**src/rtl/toll_lane_controller.sv**
```systemverilog
// Single toll lane sequencer: vehicle detect -> card read -> charge -> gate/reject,
// with saturating plaza statistics. All outputs come straight from flops.
module toll_lane_controller #(
  parameter int FEE_BIKE     = 8,
  parameter int FEE_CAR      = 10,
  parameter int FEE_BUS      = 15,
  parameter int FEE_TRUCK    = 20,
  parameter int CARD_TIMEOUT = 32,
  parameter int GATE_MAX     = 64
) (
  input  logic        clk,
  input  logic        reset_n,
  input  logic        vehicle_detect,
  input  logic [1:0]  vehicle_type,
  input  logic        card_valid,
  input  logic [7:0]  card_balance,
  output logic        card_wr_en,
  output logic [7:0]  card_wr_balance,
  output logic        gate_open,
  output logic        reject,
  output logic        busy,
  output logic [15:0] vehicle_count,
  output logic [7:0]  reject_count,
  output logic [15:0] revenue
);

  typedef enum logic [2:0] {
    IDLE, WAIT_CARD, CHARGE, OPEN, HOLD, REJECT
  } state_t;

  state_t      state_q, state_d;
  logic [7:0]  fee_q, fee_d;
  logic [7:0]  bal_q, bal_d;
  logic [7:0]  timer_q, timer_d;
  logic        wr_en_q, wr_en_d;
  logic [7:0]  wr_bal_q, wr_bal_d;
  logic [15:0] vcnt_q, vcnt_d;
  logic [7:0]  rcnt_q, rcnt_d;
  logic [15:0] rev_q, rev_d;
  logic        gate_q, rej_q, busy_q;
  logic [16:0] rev_sum;

  function automatic logic [7:0] fee_of(input logic [1:0] t);
    case (t)
      2'b00:   fee_of = 8'(FEE_BIKE);
      2'b01:   fee_of = 8'(FEE_CAR);
      2'b10:   fee_of = 8'(FEE_BUS);
      default: fee_of = 8'(FEE_TRUCK);
    endcase
  endfunction

  assign rev_sum = {1'b0, rev_q} + {9'b0, fee_q};

  always_comb begin
    state_d  = state_q;
    fee_d    = fee_q;
    bal_d    = bal_q;
    timer_d  = timer_q;
    wr_en_d  = 1'b0;
    wr_bal_d = wr_bal_q;
    vcnt_d   = vcnt_q;
    rcnt_d   = rcnt_q;
    rev_d    = rev_q;
    case (state_q)
      IDLE: begin
        if (vehicle_detect) begin
          fee_d   = fee_of(vehicle_type);
          timer_d = '0;
          state_d = WAIT_CARD;
        end
      end
      WAIT_CARD: begin
        timer_d = timer_q + 8'd1;
        if (!vehicle_detect) begin
          state_d = IDLE;
        end else if (card_valid) begin
          bal_d   = card_balance;
          state_d = CHARGE;
        end else if (timer_q == 8'(CARD_TIMEOUT - 1)) begin
          state_d = REJECT;
          rcnt_d  = (rcnt_q == 8'hFF) ? rcnt_q : rcnt_q + 8'd1;
        end
      end
      CHARGE: begin
        if (bal_q >= fee_q) begin
          state_d  = OPEN;
          wr_en_d  = 1'b1;
          wr_bal_d = bal_q - fee_q;
          vcnt_d   = (vcnt_q == 16'hFFFF) ? vcnt_q : vcnt_q + 16'd1;
          rev_d    = rev_sum[16] ? 16'hFFFF : rev_sum[15:0];
          timer_d  = '0;
        end else begin
          state_d = REJECT;
          rcnt_d  = (rcnt_q == 8'hFF) ? rcnt_q : rcnt_q + 8'd1;
        end
      end
      OPEN: begin
        timer_d = timer_q + 8'd1;
        // Vehicle leaving beats the safety timeout when both land together.
        if (!vehicle_detect)                          state_d = IDLE;
        else if (timer_q == 8'(GATE_MAX - 1))         state_d = HOLD;
      end
      HOLD, REJECT: begin
        if (!vehicle_detect) state_d = IDLE;
      end
      default: state_d = IDLE;
    endcase
  end

  always_ff @(posedge clk or negedge reset_n) begin
    if (!reset_n) begin
      state_q  <= IDLE;
      fee_q    <= '0;
      bal_q    <= '0;
      timer_q  <= '0;
      wr_en_q  <= 1'b0;
      wr_bal_q <= '0;
      vcnt_q   <= '0;
      rcnt_q   <= '0;
      rev_q    <= '0;
      gate_q   <= 1'b0;
      rej_q    <= 1'b0;
      busy_q   <= 1'b0;
    end else begin
      state_q  <= state_d;
      fee_q    <= fee_d;
      bal_q    <= bal_d;
      timer_q  <= timer_d;
      wr_en_q  <= wr_en_d;
      wr_bal_q <= wr_bal_d;
      vcnt_q   <= vcnt_d;
      rcnt_q   <= rcnt_d;
      rev_q    <= rev_d;
      gate_q   <= (state_d == OPEN);
      rej_q    <= (state_d == REJECT);
      busy_q   <= (state_d != IDLE);
    end
  end

  assign card_wr_en      = wr_en_q;
  assign card_wr_balance = wr_bal_q;
  assign gate_open       = gate_q;
  assign reject          = rej_q;
  assign busy            = busy_q;
  assign vehicle_count   = vcnt_q;
  assign reject_count    = rcnt_q;
  assign revenue         = rev_q;

endmodule

```
**config.mk**
```make
export PLATFORM = asap7
export DESIGN_NAME = toll_lane_controller
export DESIGN_NICKNAME = d
export VERILOG_FILES = /design/src/rtl/toll_lane_controller.sv
export SDC_FILE = /design/constraint.sdc
export NUM_CORES = 1
export LEC_CHECK = 0
export ABC_AREA = 0
export BUFFER_PORTS_ARGS = -buffer_cell BUFx2_ASAP7_75t_R
export CORE_MARGIN = 2
export CORE_UTILIZATION = 53
export CORNER = WC
export CTS_CLUSTER_DIAMETER = 8
export DETAILED_ROUTE_END_ITERATION = 12
export GPL_TIMING_DRIVEN = 0
export PLACE_DENSITY_LB_ADDON = 0.12
export SYNTH_ARGS = -nofsm -noshare
export SYNTH_HDL_FRONTEND = slang
export SYNTH_SLANG_ARGS = --single-unit
```
**constraint.sdc**
```tcl
# times in ps, capacitances in fF
create_clock -name clk -period 550 [get_ports clk]
set_clock_uncertainty 20 [all_clocks]
set_input_delay 82.5 -clock clk [delete_from_list [all_inputs] [get_ports clk]]
set_output_delay 82.5 -clock clk [all_outputs]
set_load 2 [all_outputs]
```
==> impl_results.html <==
<table>
<tr><th>Metric</th><th>Value</th></tr>
<tr><th colspan="2">Logic synthesis</th></tr>
<tr><td>Dominant cells by area after synthesis</td><td>DFFASRHQNx1_ASAP7_75t_R, INVx1_ASAP7_75t_R, XNOR2x2_ASAP7_75t_R, AO21x1_ASAP7_75t_R, OR3x1_ASAP7_75t_R</td></tr>
<tr><td>Cell type contributing the most total cell area after synthesis</td><td>DFFASRHQNx1_ASAP7_75t_R</td></tr>
<tr><td>Most used flip-flop cell after synthesis</td><td>DFFASRHQNx1_ASAP7_75t_R</td></tr>
<tr><td>Count leader, synth</td><td>INVx1_ASAP7_75t_R</td></tr>
<tr><td>Count of distinct cell types in the synthesized netlist</td><td>42</td></tr>
<tr><td>Synth top cells by count</td><td>INVx1_ASAP7_75t_R, DFFASRHQNx1_ASAP7_75t_R, AO21x1_ASAP7_75t_R</td></tr>
<tr><td>Post-synthesis cell area</td><td>between 60 and 70 um^2</td></tr>
<tr><td>Yosys top cell area share</td><td>0.4516</td></tr>
<tr><td>Number of synthesis warnings</td><td>1</td></tr>
<tr><td>Fraction of the yosys area taken by sequential cells</td><td>0.4516</td></tr>
<tr><td>#FFs+latches synth</td><td>76</td></tr>
<tr><td>Syn avg cell area</td><td>~0.14 um^2</td></tr>
<tr><td>Share of flip-flops with an asynchronous set or reset after synthesis</td><td>1.000</td></tr>
<tr><td>Number of instances in the synthesized netlist</td><td>roughly 450</td></tr>
<tr><th colspan="2">Status</th></tr>
<tr><td>Violations in the final reports</td><td>setup timing</td></tr>
<tr><td>Result of the run</td><td>finished, violations left</td></tr>
<tr><th colspan="2">STA</th></tr>
<tr><td>Minimum clock period after layout</td><td>between 500 and 600 ps</td></tr>
<tr><td>Setup WS post-layout</td><td>-1.779 ps</td></tr>
<tr><td>Total negative slack</td><td>-2.179 ps</td></tr>
<tr><td>Slew at the pin closest to its max-slew limit</td><td>~130 ps</td></tr>
<tr><td>Worst slew margin relative to its limit</td><td>0.5839</td></tr>
<tr><td>Final Hold Fails</td><td>0</td></tr>
<tr><td>RSZ-0062 raised after global routing</td><td>yes</td></tr>
<tr><td>Total setup violations reported at the end of the flow</td><td>2</td></tr>
<tr><td>Post-route fraction of the period consumed by the critical path</td><td>1.003</td></tr>
<tr><td>Smallest hold slack</td><td>about 14 ps</td></tr>
<tr><td>Number of max-slew violations in the final report</td><td>0</td></tr>
<tr><td>FMAX</td><td>1812 MHz</td></tr>
<tr><th colspan="2">Placed design</th></tr>
<tr><td>Detailed placer's ending HPWL</td><td>just under 1000 um</td></tr>
<tr><td>Total cell area at the placement stage</td><td>about 75 um^2</td></tr>
<tr><td>Final RePlAce weighted congestion</td><td>~0.55</td></tr>
<tr><td>Number of placed cells counting well taps</td><td>670</td></tr>
<tr><td>Number of buffers added on ports</td><td>65</td></tr>
<tr><th colspan="2">Detailed routing</th></tr>
<tr><td>M4 wirelength from detailed routing</td><td>between 80 and 90 um</td></tr>
<tr><td>Final Routed Wirelength</td><td>1269 um</td></tr>
<tr><td>Iteration-0 DRC Markers</td><td>a little under 80</td></tr>
<tr><td>Detail-routed net length per standard cell</td><td>between 1.5 and 2 um</td></tr>
<tr><td>M2 Routed Length</td><td>roughly 490 um</td></tr>
<tr><td>Final ANT Viol Nets</td><td>0</td></tr>
<tr><td>Average via count per standard cell</td><td>6.409</td></tr>
<tr><td>Number of vias after detailed routing</td><td>between 4,000 and 5,000</td></tr>
<tr><td>M3 layer wire length in the routed design</td><td>~650 um</td></tr>
<tr><td>Initial DRT Pass Iterations</td><td>4</td></tr>
<tr><td>DRC</td><td>0</td></tr>
<tr><th colspan="2">Global routing</th></tr>
<tr><td>Grt ovf</td><td>0</td></tr>
<tr><td>Pin count of the biggest net entering global routing</td><td>40</td></tr>
<tr><td>Global-route wire length before repair</td><td>slightly above 2000 um</td></tr>
<tr><td>Vias in the first global route</td><td>~4,300</td></tr>
<tr><td>Global Route Usage Sum</td><td>0.06868</td></tr>
<tr><th colspan="2">Setup path</th></tr>
<tr><td>Max FO, Critical Path</td><td>7</td></tr>
<tr><td>Count of buffer and inverter cells on the critical path</td><td>1</td></tr>
<tr><td>Class of the most critical setup path</td><td>reg2reg</td></tr>
<tr><td>CP required</td><td>between 500 and 600 ps</td></tr>
<tr><td>Crit path largest cell delay</td><td>between 90 and 100 ps</td></tr>
<tr><td>Reg-to-Reg Start</td><td>revenue[0]</td></tr>
<tr><td>Cell family contributing the most delay on the critical path</td><td>simple AND/OR/NAND/NOR gates</td></tr>
<tr><td>Cells traversed along the worst timing path</td><td>OR2x2 &gt; FAx1 &gt; INVx1 &gt; OR5x1 &gt; NAND2x1 &gt; AND4x2 &gt; AND2x2 &gt; OR2x2</td></tr>
<tr><td>Cell depth of the worst flop-to-flop path</td><td>8</td></tr>
<tr><td>CP endpoint kind</td><td>register</td></tr>
<tr><td>Nature of the critical path startpoint</td><td>register</td></tr>
<tr><td>Worst reg2reg path endpoint</td><td>revenue[8]</td></tr>
<tr><td>Crit-path most repeated cell</td><td>OR2x2_ASAP7_75t_R</td></tr>
<tr><td>Reg2Reg Setup Slack</td><td>-2 ps</td></tr>
<tr><td>Critical path arrival</td><td>slightly below 600 ps</td></tr>
<tr><td>Slowest cell on the critical path</td><td>DFFASRHQNx1_ASAP7_75t_R</td></tr>
<tr><th colspan="2">Layout</th></tr>
<tr><td>Proportion of layout cells with a drive suffix above 1</td><td>0.3644</td></tr>
<tr><td>Count of antenna diodes in the layout</td><td>0</td></tr>
<tr><td>Finished Core Util</td><td>0.6703</td></tr>
<tr><td>Area taken by multi-input logic gates</td><td>between 20 and 30 um^2</td></tr>
<tr><td>Area taken by flip-flops and latches</td><td>approximately 29 um^2</td></tr>
<tr><td>Final cell count without fillers</td><td>slightly above 700</td></tr>
<tr><td>Filler instances</td><td>630</td></tr>
<tr><td>Number of nets in the layout</td><td>roughly 650</td></tr>
<tr><td>Post-route standard cell area excluding fillers</td><td>slightly below 80 um^2</td></tr>
<tr><td>Area Growth Syn to Fin</td><td>23.77%</td></tr>
<tr><th colspan="2">Floorplanning</th></tr>
<tr><td>Std-Cell Core Area</td><td>approximately 120 um^2</td></tr>
<tr><td>Count of pins on the block boundary</td><td>66</td></tr>
<tr><td>Site Rows</td><td>40</td></tr>
<tr><td>Die Ht</td><td>between 10 and 15 um</td></tr>
<tr><td>Floorplan die width</td><td>around 15 um</td></tr>
<tr><td>Starting density of the core</td><td>0.5416</td></tr>
<tr><td>DIE AREA</td><td>around 220 um^2</td></tr>
<tr><th colspan="2">CTS</th></tr>
<tr><td>H-tree levels</td><td>3</td></tr>
<tr><td>CTS clock-pin slew for the worst setup and hold paths</td><td>approximately 35 ps</td></tr>
<tr><td>TritonCTS clock tree</td><td>built</td></tr>
<tr><td>Latest clock arrival within the worst-skew pair</td><td>92 ps</td></tr>
<tr><td>Total clock buffers created by CTS</td><td>9</td></tr>
<tr><td>Total clock sinks</td><td>76</td></tr>
<tr><td>Clock root buffer</td><td>BUFx4_ASAP7_75t_R</td></tr>
<tr><td>Number of buffers between clock root and the deepest sink</td><td>2</td></tr>
<tr><th colspan="2">Min path</th></tr>
<tr><td>Endpoint of the worst hold path</td><td>bal_q[0]</td></tr>
<tr><td>Number of stages on the worst hold path</td><td>4</td></tr>
<tr><td>Class of the most critical hold timing path</td><td>in2reg</td></tr>
<tr><td>Hold_sp</td><td>card_balance[0]</td></tr>
<tr><th colspan="2">Pwr</th></tr>
<tr><td>Static leakage</td><td>between 800 and 900 nW</td></tr>
<tr><td>Maximum vdd drop</td><td>around 0.004 V</td></tr>
<tr><td>Power per standard cell area</td><td>7908 mW/mm^2</td></tr>
<tr><th colspan="2">Run</th></tr>
<tr><td>Maximum Capacitance Violations</td><td>0</td></tr>
</table>
## metal layers
| metal | global-route usage | up-vias | part of all wire |
|---|---|---|---|
| M7 | 0 | - | 0 |
| M3 | 0.1438 | 206 | 0.51 |
| M5 | 0.02248 | 0 | 0.033 |
| M1 | - | 1736 | - |
| M6 | 0 | 0 | 0 |
| M2 | 0.1484 | 2588 | 0.39 |
| M4 | 0.01939 | 46 | 0.069 |
## sequential cells by signal (all words and copies together) (netlist names)
signal           count
bal_q                8
reject               1
revenue             16
card_wr_en           1
vehicle_count       16
card_wr_balance      8
reject_count         8
state_q              3
fee_q                5
gate_open            1
timer_q              8
busy                 1
## how the worst max path moves through the flow
stage               start         end  cells after the start
6_report       revenue[0]  revenue[8]                      8
5_1_grt        revenue[0]  revenue[8]                      8
4_1_cts          fee_q[1]  revenue[4]                      9
3_5_place_dp     fee_q[0]  revenue[4]                      9
3_3_place_gp     fee_q[0]  revenue[4]                      9
2_1_floorplan    fee_q[0]  revenue[4]                     10
## cell families after synthesis
family,Yosys count,share of synthesized area
and+or+nand+nor,144,0.2150
other,1,0.0006856
AOI/OAI and AO/OA,83,0.1424
buffers and inverters,103,0.08250
DFF,76,0.4516
xor gates and xnor gates,33,0.08455
adders and majority gates,8,0.02331
## report_power, final
group / switching (mW) / total [mW] / internal [mW]
Sequential: 0.0314 / 0.192 / 0.160
Combinational: 0.167 / 0.339 / 0.171
Clock: 0.0432 / 0.0936 / 0.0503
Total: 0.242 / 0.624 / 0.382
## per-stage QoR
step	power, mW	worst slack [ps]
after floorplan	0.4548	7.432
after global placement	0.5103	-19.14
after detailed placement	0.5164	-24.22
after CTS	0.6212	-1.112
after global routing	0.6509	-15.34
final	0.6245	-1.779
## cells in the final DEF, fill, tap and decap left out, types with 3 or more instances in the layout
cell	Yosys	final
FAx1_ASAP7_75t_R	6	6
OR4x2_ASAP7_75t_R	3	3
XNOR2x1_ASAP7_75t_R	7	7
AND3x1_ASAP7_75t_R	7	7
AO21x1_ASAP7_75t_R	32	32
XOR2x2_ASAP7_75t_R	4	4
BUFx3_ASAP7_75t_R	4	6
BUFx2_ASAP7_75t_R	12	101
BUFx8_ASAP7_75t_R	0	3
NAND2x1_ASAP7_75t_R	17	17
OR5x1_ASAP7_75t_R	8	8
AOI21x1_ASAP7_75t_R	3	3
OR2x2_ASAP7_75t_R	12	12
OA211x2_ASAP7_75t_R	8	8
XNOR2x2_ASAP7_75t_R	22	22
OAI22x1_ASAP7_75t_R	3	3
OR3x1_ASAP7_75t_R	27	27
NOR2x1_ASAP7_75t_R	25	25
AND2x2_ASAP7_75t_R	17	17
AND5x1_ASAP7_75t_R	5	5
INVx2_ASAP7_75t_R	4	4
INVx1_ASAP7_75t_R	81	81
OA21x2_ASAP7_75t_R	19	19
OR4x1_ASAP7_75t_R	11	11
AND4x1_ASAP7_75t_R	3	3
BUFx4_ASAP7_75t_R	0	10
OAI21x1_ASAP7_75t_R	10	10
DFFASRHQNx1_ASAP7_75t_R	76	76
TIEHIx1_ASAP7_75t_R	1	76
## layout make-up
cell class,count,share of cell area
tie,76,0.04210
timing repair buffer,97,0.09730
sequential,76,0.3648
buffer,16,0.01717
clock inverter,2,0.001846
multi-input combinational,268,0.3759
tap,80,0.02954
clock buffer,14,0.02345
inverter,85,0.04782
## what timing repair did
action / 4_1_cts / 5_1_grt
setup endpoints to repair: 31 / 31
setup buffers: 14 / 8
hold buffers: 8 / 0
gates resized for setup: 0 / 2
pin swaps: 2 / 9
hold endpoints to repair: 45 / 0
## worst reg2reg max path, delay by kind of cell, from the launching register on
family                     cells  stage delay, ps
and+or+nand+nor                6             333
DFF                            1              98
buffers and inverters          1              37
adders and majority gates      1              35
Note: power is estimated with default switching activity, not from simulation.
